File: config.mk
export PLATFORM = ihp-sg13g2
export DESIGN_NAME = prog_sequencer
export DESIGN_NICKNAME = d
export VERILOG_FILES = /design/src/rtl/prog_sequencer.sv
export SDC_FILE = /design/constraint.sdc
export NUM_CORES = 1
export LEC_CHECK = 0
export ABC_AREA = 1
export BUFFER_PORTS_ARGS = -buffer_cell sg13g2_buf_4
export CAP_MARGIN = 10
export CORE_MARGIN = 20
export CORE_UTILIZATION = 55
export CTS_BUF_LIST = sg13g2_buf_16
export DETAILED_ROUTE_END_ITERATION = 8
export GPL_TIMING_DRIVEN = 0
export PLACE_DENSITY = 0.76
export REMOVE_ABC_BUFFERS = 1
export SYNTH_ARGS = -nofsm -noshare
export SYNTH_HDL_FRONTEND = slang
export SYNTH_SLANG_ARGS = --single-unit
File: constraint.sdc
create_clock -name clk -period 1.3 [get_ports clk]
set_clock_uncertainty 0.05 [all_clocks]
set_input_delay 0.065 -clock clk [delete_from_list [all_inputs] [get_ports clk]]
set_output_delay 0.065 -clock clk [all_outputs]
set_load 0.02 [all_outputs]
File: src/rtl/prog_sequencer.sv
// Program sequencer: launches one of three core programs per host request edge,
// supervises the run with a cycle counter and timeout, and reports completion.
module prog_sequencer #(
  parameter int unsigned PW  = 10,
  parameter int unsigned PC0 = 0,
  parameter int unsigned PC1 = 128,
  parameter int unsigned PC2 = 256,
  parameter logic [15:0] TMO = 16'd60000
) (
  input  logic          clk,
  input  logic          reset,
  input  logic          req,
  output logic          ack,
  output logic          core_start,
  output logic [PW-1:0] core_pc,
  input  logic          core_done,
  output logic [1:0]    prog_id,
  output logic          busy,
  output logic          timeout,
  output logic [15:0]   last_cycles
);

  typedef enum logic [1:0] {
    StIdle,
    StLaunch,
    StRun
  } state_e;

  state_e      state_q, state_d;
  logic        req_q;
  logic        ack_q, ack_d;
  logic        timeout_q, timeout_d;
  logic [1:0]  prog_id_q, prog_id_d;
  logic [15:0] cnt_q, cnt_d;
  logic [15:0] last_q, last_d;
  logic        launch;
  logic [1:0]  prog_id_next;
  logic [PW-1:0] pc_sel;

  // Only a fresh edge seen while idle starts a program; edges while busy are dropped.
  assign launch = (state_q == StIdle) && req && !req_q;

  assign prog_id_next = (prog_id_q == 2'd2) ? 2'd0 : prog_id_q + 2'd1;

  always_comb begin
    pc_sel = '0;
    unique case (prog_id_q)
      2'd0:    pc_sel = PW'(PC0);
      2'd1:    pc_sel = PW'(PC1);
      default: pc_sel = PW'(PC2);
    endcase
  end

  always_comb begin
    state_d   = state_q;
    ack_d     = ack_q;
    timeout_d = timeout_q;
    prog_id_d = prog_id_q;
    cnt_d     = cnt_q;
    last_d    = last_q;
    unique case (state_q)
      StIdle: begin
        if (launch) begin
          state_d   = StLaunch;
          ack_d     = 1'b0;
          timeout_d = 1'b0;
          cnt_d     = '0;
        end
      end
      StLaunch: begin
        state_d = StRun;
        cnt_d   = 16'd1;
      end
      StRun: begin
        // Completion takes priority over a timeout landing in the same cycle.
        if (core_done) begin
          state_d   = StIdle;
          ack_d     = 1'b1;
          last_d    = cnt_q;
          prog_id_d = prog_id_next;
        end else if (cnt_q == TMO) begin
          state_d   = StIdle;
          ack_d     = 1'b1;
          timeout_d = 1'b1;
          last_d    = TMO;
          prog_id_d = prog_id_next;
        end else begin
          cnt_d = cnt_q + 16'd1;
        end
      end
      default: state_d = StIdle;
    endcase
  end

  always_ff @(posedge clk) begin
    if (reset) begin
      state_q   <= StIdle;
      req_q     <= 1'b0;
      ack_q     <= 1'b0;
      timeout_q <= 1'b0;
      prog_id_q <= 2'd0;
      cnt_q     <= '0;
      last_q    <= '0;
    end else begin
      state_q   <= state_d;
      req_q     <= req;
      ack_q     <= ack_d;
      timeout_q <= timeout_d;
      prog_id_q <= prog_id_d;
      cnt_q     <= cnt_d;
      last_q    <= last_d;
    end
  end

  assign core_start  = (state_q == StLaunch);
  assign core_pc     = core_start ? pc_sel : '0;
  assign busy        = (state_q != StIdle);
  assign ack         = ack_q;
  assign timeout     = timeout_q;
  assign prog_id     = prog_id_q;
  assign last_cycles = last_q;

endmodule

==> results of run 1 <==
[power groups by stage]
stage          logic (mW)  clock network, mW  registers [mW]
2_1_floorplan       0.142                  0            1.73
3_3_place_gp        0.241                  0            1.72
3_5_place_dp        0.260                  0            1.72
4_1_cts             0.322               1.40            1.71
5_1_grt             0.410               1.45            1.72
6_report            0.378               1.39            1.72
[metal layers]
layer | track usage (%) | vias to the layer above
Metal5 | 0 | -
Metal4 | 0 | 0
Metal1 | - | 993
Metal3 | 10.6 | 78
Metal2 | 19.8 | 853
[placed cells by master, fill, tap and decap left out, types with 10 or more instances in the layout]
| cell type | synthesis | layout |
|---|---|---|
| nor2_1 | 14 | 11 |
| o21ai_1 | 11 | 11 |
| a21oi_1 | 34 | 30 |
| buf_1 | 12 | 47 |
| inv_1 | 30 | 23 |
| buf_16 | 0 | 10 |
| nand3_1 | 10 | 10 |
| nand2_2 | 4 | 11 |
| dfrbpq_1 | 39 | 27 |
| nand2_1 | 45 | 38 |
| tiehi | 1 | 39 |
| buf_4 | 0 | 28 |
| dfrbpq_2 | 0 | 12 |
[kinds of logic after synthesis]
logic type	Yosys count	synth area share (%)
and+or+nand+nor	96	22.7
AOI/OAI and AO/OA	51	14.0
buffers and inverters	48	8.91
DFF	39	53.9
other	2	0.410
[area by class of cell]
class                      instances  area (µm²)  area share, %
multi-input combinational        147        1380           26.4
clock inverter                     1        5.44          0.104
clock buffer                       9         408           7.77
timing repair buffer              85         954           18.2
sequential                        39        1930           36.8
inverter                          34         225           4.28
tie                               47         341           6.50
[metrics by stage]
stage	setup WS, ns	TNS, ns	instance area, µm²
after floorplan	0.0712	0	3750
after global placement	-0.217	-5.18	4140
after detailed placement	-0.494	-9.95	4230
after CTS	-0.0312	-0.151	4980
after global routing	-0.195	-2.51	5250
final	-0.0794	-0.695	5250
[final timing paths]
kind / start / end / cells past startpoint
worst min-delay path: reset / last_cycles[3]$_SDFFE_PP0P_ / 3
worst max-delay path: state_q[0]$_SDFFE_PP0P_ / cnt_q[10]$_SDFFE_PP0P_ / 10
worst max register to register: state_q[0]$_SDFFE_PP0P_ / cnt_q[10]$_SDFFE_PP0P_ / 10
worst min register to register: last_cycles[3]$_SDFFE_PP0P_ / last_cycles[3]$_SDFFE_PP0P_ / 2
[timing repair]
item,4_1_cts,5_1_grt
setup buffers,29,21
gates resized for setup,29,28
endpoints found under the setup margin,34,28
gates cloned,0,0
hold buffers,1,0
hold endpoints to repair,1,0
pin swaps,16,10
[sequential cells by signal (all words and copies together), names as in the netlist]
name / cells
timeout: 1
state_q: 2
req_q: 1
prog_id: 2
ack: 1
cnt_q: 16
last_cycles: 16
[critical path, stage by stage (launching register included)]
cell and delay (ns):
dfrbpq_1 0.19, inv_2 0.04, nand2_2 0.10, inv_4 0.05, nand3_1 0.14, a21oi_2 0.16, buf_8 0.12, buf_1 0.07
buf_2 0.08, nand4_1 0.15, a21oi_2 0.11
==> flow_summary_export.csv, run 1 <==
group,metric,value,unit
clock_tree,cts_tree,"built",
global_route,grt_pass1_vias,1870,
logic_synthesis,yosys-top-cells-area,"dfrbpq_1 (54%), nand2_1 (9.2%), a21oi_1 (8.7%)",
timing,drv_fanout,0,
route,dr_wl_metal3,3010,µm
clock_tree,insertion_delay,0.16,ns
route,drtPass1Iterations,4,
placement,dp.cells,306,
timing,period_minus_slack,1.38,ns
logic_synthesis,avgSynthCellArea,15.0,µm²
cells_and_area,syn_to_final_growth,48.3,%
floorplan,die_height,120,µm
power_and_ir_drop,powerDensity,664,nW/µm²
power_and_ir_drop,irDropWorstVdd,4.28,mV
floorplan,dieArea,14500,µm²
logic_synthesis,syn_area,3540,µm²
route,drtIter0Drc,125,
timing,fmax,725,MHz
critical_path,critPathLaunchType,"register",
route,routedWlPerCell,21.7,µm
global_route,gr-usage-all-layers,7.32,%
critical_path,rrSetupSlack,-0.08,ns
power_and_ir_drop,report.power.total,3.49,mW
cells_and_area,final_nets,367,
floorplan,tap_cells,0,
clock_tree,cts_buffer_depth,2,
route,wl_metal4,532,µm
route,vias,1924,
power_and_ir_drop,swShare,18.0,%
logic_synthesis,synth_largest_area_cell,"dfrbpq_1",
route,top_layer,"Metal4",
cells_and_area,n_fill_cell,181,
global_route,antenna_found_initial,0,
logic_synthesis,yosysUniqueCellTypes,27,
logic_synthesis,synthesis.instances,236,
clock_tree,cts.clk_slew.worst_paths,0.02,ns
critical_path,end_kind,"register",
critical_path,path_class,"register to register",
global_route,overflow,0,
placement,dp_hpwl,5050,µm
floorplan,ios,36,
floorplan,rows,20,
route,routed_wl,7860,µm
timing,drv_slew,0,
timing,finalHoldViolCount,0,
placement,port_buffers,27,
status,violations,"setup timing",
clock_tree,h-tree-depth,3,
logic_synthesis,ys_ff_latch,39,
global_route,grt_pass1_wl,11500,µm
cells_and_area,drive_gt1_share,27.3,%
route,remaining_drc_errors,0,
placement,finalWeightedCongestion,0.463,
power_and_ir_drop,power_switching,0.628,mW
clock_tree,root_buffer,"buf_16",
run,drv_cap,0,
timing,period_share,106,%
power_and_ir_drop,leakage,101,nW
logic_synthesis,yosysSeqAreaShare,53.9,%
logic_synthesis,synthMostInstantiatedCell,"nand2_1",
critical_path,crit_required,1.28,ns
cells_and_area,n_antenna_cell,0,
clock_tree,cts_buffers,9,
power_and_ir_drop,seqPwrFrac,49.3,%
timing,setup_slack,-0.0794,ns
hold_path,hp-class,"input pin to register",
logic_synthesis,synth_ff_type,"dfrbpq_1",
power_and_ir_drop,power_frac_clock,39.9,%
route,ant_nets,0,
global_route,grt_max_degree,9,
logic_synthesis,ys_top_cells_by_count,"nand2_1 (45), dfrbpq_1 (39), a21oi_1 (34)",
floorplan,core_area,6020,µm²
critical_path,arrival,1.36,ns
power_and_ir_drop,p_comb_share,10.8,%
floorplan,start_util,58.8,%
clock_tree,clock-sinks,39,
timing,finalHoldWorstSlack,0.123,ns
status,status,"finished with violations",
route,wl_metal2,4310,µm
critical_path,path_max_fanout,5,
timing,finalSetupViolations,14,
timing,rsz0062_at_grt,"yes",
logic_synthesis,synth_top_area_share,53.9,%
timing,max_slew_margin,92.4,%
timing,tightest_slew,0.191,ns
logic_synthesis,yosysWarnings,1,
cells_and_area,postLayoutCoreUtil,87.2,%
route,routed_via_density,5.31,
floorplan,die_x,120,µm
power_and_ir_drop,internal-power,2.86,mW
cells_and_area,final_cell_count_no_fill,362,
(Power assumes the default switching activity.)
==> run 2, diff against run 1 <==
--- a/config.mk
+++ b/config.mk
@@ -6,14 +6,15 @@
 export NUM_CORES = 1
 export LEC_CHECK = 0
 export ABC_AREA = 1
+export ABC_CLOCK_PERIOD_IN_PS = 1300
 export BUFFER_PORTS_ARGS = -buffer_cell sg13g2_buf_4
 export CAP_MARGIN = 10
 export CORE_MARGIN = 20
-export CORE_UTILIZATION = 55
+export CORE_UTILIZATION = 45
 export CTS_BUF_LIST = sg13g2_buf_16
 export DETAILED_ROUTE_END_ITERATION = 8
 export GPL_TIMING_DRIVEN = 0
-export PLACE_DENSITY = 0.76
+export PLACE_DENSITY = 0.63
 export REMOVE_ABC_BUFFERS = 1
 export SYNTH_ARGS = -nofsm -noshare
 export SYNTH_HDL_FRONTEND = slang
==> flow_summary_export.csv, run 2 (synthesis results as in run 1) <==
group,metric,value,unit
status,status,"finished with violations",
status,violations,"setup timing",
clock_tree,cts_buffers,9,
critical_path,crit_required,1.28,ns
cells_and_area,final_common_cell,"nand2_1",
floorplan,core_area,7340,µm²
placement,pre_cts_ws,-0.403,ns
global_route,grt_pass1_vias,1793,
critical_path,critPathLaunchType,"register",
power_and_ir_drop,powerDensity,684,nW/µm²
clock_tree,cts_tree,"built",
critical_path,cp_slowest_cell,"dfrbpq_2",
critical_path,path_cells,"nor2_2 > nand3_1 > nor4_2 > nand2_2 > nand3_1 > a21oi_2 > buf_8 > buf_16 > a21oi_2 > nand2_1 > a21oi_1",
timing,tightest_slew,0.218,ns
cells_and_area,mostFrequentLayoutCells,"nand2_1 (41), tiehi (39), a21oi_1 (31), dfrbpq_1 (31), buf_4 (31)",
timing,rsz0062_at_grt,"yes",
route,vias,1767,
timing,period_share,111,%
route,drtPass1Iterations,4,
cells_and_area,multi_input_area,1360,µm²
critical_path,path_class,"register to register",
floorplan,start_util,48.2,%
critical_path,end_kind,"register",
route,ant_nets,0,
global_route,overflow,0,
clock_tree,cts_buffer_depth,2,
timing,finalHoldViolCount,0,
critical_path,path_max_fanout,8,
critical_path,max_stage_delay,0.19,ns
timing,drv_fanout,0,
placement,dp_hpwl,4920,µm
run,drv_cap,0,
hold_path,hp-class,"input pin to register",
timing,fin_setup_tns,-1.83,ns
cells_and_area,n_antenna_cell,0,
placement,finalWeightedCongestion,0.463,
timing,setup_slack,-0.142,ns
route,remaining_drc_errors,0,
cells_and_area,regArea,1930,µm²
power_and_ir_drop,leakage,172,nW
timing,drv_slew,0,
route,routedWlPerCell,21.2,µm
cells_and_area,drive_gt1_share,25.9,%
clock_tree,h-tree-depth,3,
global_route,antenna_found_initial,0,
cells_and_area,final_cell_count_no_fill,347,
route,drtIter0Drc,70,
global_route,grt_max_degree,9,
floorplan,rows,22,
floorplan,die_x,129,µm
critical_path,arrival,1.43,ns
route,routed_via_density,5.09,
global_route,gr-usage-all-layers,6.28,%
power_and_ir_drop,irDropWorstVdd,7.34,mV
cells_and_area,final_nets,352,
route,routed_wl,7370,µm
cells_and_area,syn_to_final_growth,44.3,%
floorplan,dieArea,16600,µm²
global_route,grt_pass1_wl,11300,µm
clock_tree,clock-sinks,39,
timing,finalSetupViolations,21,
clock_tree,insertion_delay,0.16,ns
floorplan,die_height,129,µm
placement,dp.cells,304,
cells_and_area,n_fill_cell,370,
floorplan,ios,36,
timing,max_slew_margin,91.3,%
clock_tree,root_buffer,"buf_16",
timing,fmax,694,MHz
clock_tree,cts.clk_slew.worst_paths,0.02,ns
placement,port_buffers,27,
timing,period_minus_slack,1.44,ns
floorplan,tap_cells,0,
-- run 2: cell count changes in the layout (fill, tap and decap cells not counted), moves of 2 or more --
cell / before / now
buf_4: 28 / 31
dfrbpq_1: 27 / 31
nand2_1: 38 / 41
nand2_2: 11 / 8
nor2_1: 11 / 13
dfrbpq_2: 12 / 8
nor2_2: 5 / 3
buf_1: 47 / 28
-- run 2: critical path: cells and delay by family (launching register included) --
family / cells / cell delay (ns)
buffers and inverters: 2 / 0.17
AO/OA/AOI/OAI: 3 / 0.31
flip-flops: 1 / 0.19
AND/OR/NAND/NOR: 6 / 0.60
-- run 2: what timing repair did --
action                     4_1_cts  5_1_grt
gates cloned                     0        0
pin swaps                       14       17
setup buffers                   23       14
hold buffers                     2        0
gates resized for setup         20       28
setup endpoints to repair       35       36
hold endpoints to repair         2        0
-- run 2: power breakdown --
group          total [mW]  internal (mW)  switching (mW)
logic               0.401          0.183           0.218
registers            1.71           1.69          0.0221
clock network        1.38           1.01           0.379
total                3.50           2.88           0.619
-- run 2: final timing paths --
| check | startpoint | end | slack, ns | cells after the start |
|---|---|---|---|---|
| worst min-delay path | req | req_q$_SDFF_PP0_ | 0.01 | 2 |
| worst max-delay path | cnt_q[0]$_SDFFE_PP0P_ | cnt_q[4]$_SDFFE_PP0P_ | -0.14 | 11 |
| worst min register to register | last_cycles[3]$_SDFFE_PP0P_ | last_cycles[3]$_SDFFE_PP0P_ | 0.24 | 2 |
| worst max register to register | cnt_q[0]$_SDFFE_PP0P_ | cnt_q[4]$_SDFFE_PP0P_ | -0.14 | 11 |
-- run 2: final cells by class --
type,count,area share (%)
multi-input combinational,147,26.6
tie,47,6.67
clock inverter,1,0.106
clock buffer,9,7.99
timing repair buffer,70,16.9
sequential,39,37.7
inverter,34,4.15
-- run 2: routing by layer --
metal / track usage [%] / wire length [µm] / up-vias
Metal1: - / - / 969
Metal5: 0 / 0 / -
Metal2: 16.7 / 4210 / 767
Metal4: 0 / 138 / 0
Metal3: 9.27 / 3030 / 31
-- run 2: metrics by stage --
step / cell area (µm²) / hold WS (ns) / util [%] / power (mW)
floorplan: 3750 / 0.0677 / - / 1.87
global placement: 4140 / 0.173 / 56.4 / 1.97
detailed placement: 4210 / 0.170 / 57.4 / 1.98
CTS: 4920 / 0.00356 / 67.0 / 3.47
global route: 5110 / 0.0129 / 69.6 / 3.60
finish: 5110 / 0.0140 / 69.6 / 3.50
==> run 3, diff against run 2 <==
--- a/config.mk
+++ b/config.mk
@@ -14,7 +14,7 @@
 export CTS_BUF_LIST = sg13g2_buf_16
 export DETAILED_ROUTE_END_ITERATION = 8
 export GPL_TIMING_DRIVEN = 0
-export PLACE_DENSITY = 0.63
+export PLACE_DENSITY = 0.67
 export REMOVE_ABC_BUFFERS = 1
 export SYNTH_ARGS = -nofsm -noshare
 export SYNTH_HDL_FRONTEND = slang
==> flow_summary_export.csv, run 3 (synthesis results as in run 1) <==
group,metric,value,unit
critical_path,critPathLaunchType,"register",
placement,port_buffers,27,
critical_path,r2r-start,"cnt_q[1]$_SDFFE_PP0P_",
timing,drv_fanout,0,
floorplan,die_x,129,µm
power_and_ir_drop,power_frac_clock,40.1,%
clock_tree,cts_buffer_depth,2,
cells_and_area,drive_gt1_share,27.4,%
timing,period_minus_slack,1.40,ns
route,wl_metal2,3860,µm
route,top_layer,"Metal5",
cells_and_area,final_nets,352,
power_and_ir_drop,irDropWorstVdd,8.01,mV
timing,setup_slack,-0.103,ns
hold_path,holdCritStartpoint,"req",
cells_and_area,syn_to_final_growth,43.3,%
global_route,grt_pass1_wl,11100,µm
placement,finalWeightedCongestion,0.483,
critical_path,path_max_fanout,8,
cells_and_area,n_fill_cell,352,
floorplan,dieArea,16600,µm²
floorplan,rows,22,
power_and_ir_drop,seqPwrFrac,49.5,%
critical_path,cp-startpoint,"cnt_q[1]$_SDFFE_PP0P_",
global_route,grt_max_degree,9,
clock_tree,cts_buffers,9,
clock_tree,clock-sinks,39,
status,violations,"setup timing",
timing,fmax,713,MHz
power_and_ir_drop,internal-power,2.85,mW
route,wl_metal4,221,µm
critical_path,end_kind,"register",
power_and_ir_drop,swShare,17.8,%
timing,rsz0062_at_grt,"yes",
clock_tree,root_buffer,"buf_16",
hold_path,hp-class,"input pin to register",
timing,finalHoldViolCount,0,
route,dr_wl_metal3,3070,µm
placement,pre_cts_ws,-0.412,ns
power_and_ir_drop,leakage,178,nW
status,status,"finished with violations",
critical_path,path_class,"register to register",
route,ant_nets,0,
timing,period_share,108,%
floorplan,die_height,129,µm
global_route,grt_pass1_vias,1780,
global_route,antenna_found_initial,0,
run,drv_cap,0,
global_route,overflow,0,
cells_and_area,n_antenna_cell,0,
placement,dp_hpwl,5040,µm
floorplan,start_util,48.2,%
route,remaining_drc_errors,0,
critical_path,crit_required,1.28,ns
route,drtPass1Iterations,4,
route,vias,1802,
route,drtIter0Drc,63,
timing,max_slew_margin,91.7,%
clock_tree,cts.clk_slew.worst_paths,0.02,ns
floorplan,ios,36,
floorplan,tap_cells,0,
global_route,gr-usage-all-layers,6.18,%
power_and_ir_drop,power_switching,0.617,mW
critical_path,arrival,1.38,ns
cells_and_area,mostFrequentLayoutCells,"nand2_1 (39), tiehi (39), a21oi_1 (31)",
timing,tightest_slew,0.208,ns
route,routed_wl,7190,µm
timing,drv_slew,0,
route,routed_via_density,5.19,
floorplan,core_area,7340,µm²
route,routedWlPerCell,20.7,µm
power_and_ir_drop,report.power.total,3.47,mW
power_and_ir_drop,p_comb_share,10.4,%
power_and_ir_drop,powerDensity,683,nW/µm²
clock_tree,cts_tree,"built",
timing,finalSetupViolations,13,
clock_tree,insertion_delay,0.16,ns
clock_tree,cts_hold_repair.buffers,0,
clock_tree,h-tree-depth,3,
==> run 3: cell types whose count changed in the layout (fill, tap and decap cells not counted), moves of 4 or more <==
cell and change:
dfrbpq_1 -4, dfrbpq_2 +4, inv_1 +4, inv_2 -4
==> run 3: final timing paths <==
path / end / slack, ns / cells after the start
min reg2reg: timeout$_SDFFE_PP0P_ / 0.24 / 2
max: cnt_q[8]$_SDFFE_PP0P_ / -0.10 / 10
min: req_q$_SDFF_PP0_ / 0.03 / 2
max reg2reg: cnt_q[8]$_SDFFE_PP0P_ / -0.10 / 10
==> run 3: final cells by class <==
type                            count  area, µm²  area share, %
Clock buffer                        9        408           8.04
Timing Repair Buffer               70        816           16.1
Inverter                           34        205           4.04
Sequential cell                    39       1930           38.1
Multi-Input combinational cell    147       1370           26.9
Clock inverter                      1       5.44          0.107
Tie cell                           47        341           6.72
==> run 3: per-layer routing <==
metal,up-vias,GRT usage [%]
Metal1,968,-
Metal2,781,16.2
Metal3,46,9.32
Metal4,7,0.0866
Metal5,-,0
==> run 3: worst max-delay path, stage by stage (launching register included) <==
cell and delay [ns]:
dfrbpq_2 0.20, nor2_2 0.08, nand3_1 0.10, nor4_2 0.12, nand2_1 0.09, nand3_1 0.09
a21oi_2 0.10, buf_8 0.10, a21oi_2 0.17, nand2_1 0.10, a21oi_1 0.08
==> run 3: what timing repair did <==
item / in CTS / in global routing
setup buffers: 20 / 13
pin swaps: 7 / 23
gates resized for setup: 23 / 30
setup endpoints to repair: 34 / 36
hold endpoints to repair: 0 / 0
==> run 3: power by group through the flow <==
stage          combinational (mW)  clock, mW  sequential (mW)
6_report                    0.360       1.39             1.72
5_1_grt                     0.392       1.46             1.72
4_1_cts                     0.316       1.41             1.71
3_5_place_dp                0.263          0             1.72
3_3_place_gp                0.245          0             1.72
2_1_floorplan               0.142          0             1.73
==> run 3: metrics by stage <==
stage,hold WS (ns),cells,instance area (µm²),setup TNS [ns],util (%)
floorplan,0.0677,267,3750,0,-
global placement,0.175,294,4140,-6.10,56.4
detailed placement,0.176,306,4230,-8.15,57.6
CTS,0.0160,335,4880,-0.602,66.4
global route,0.0124,347,5080,-2.47,69.1
finish,0.0276,347,5080,-0.893,69.1
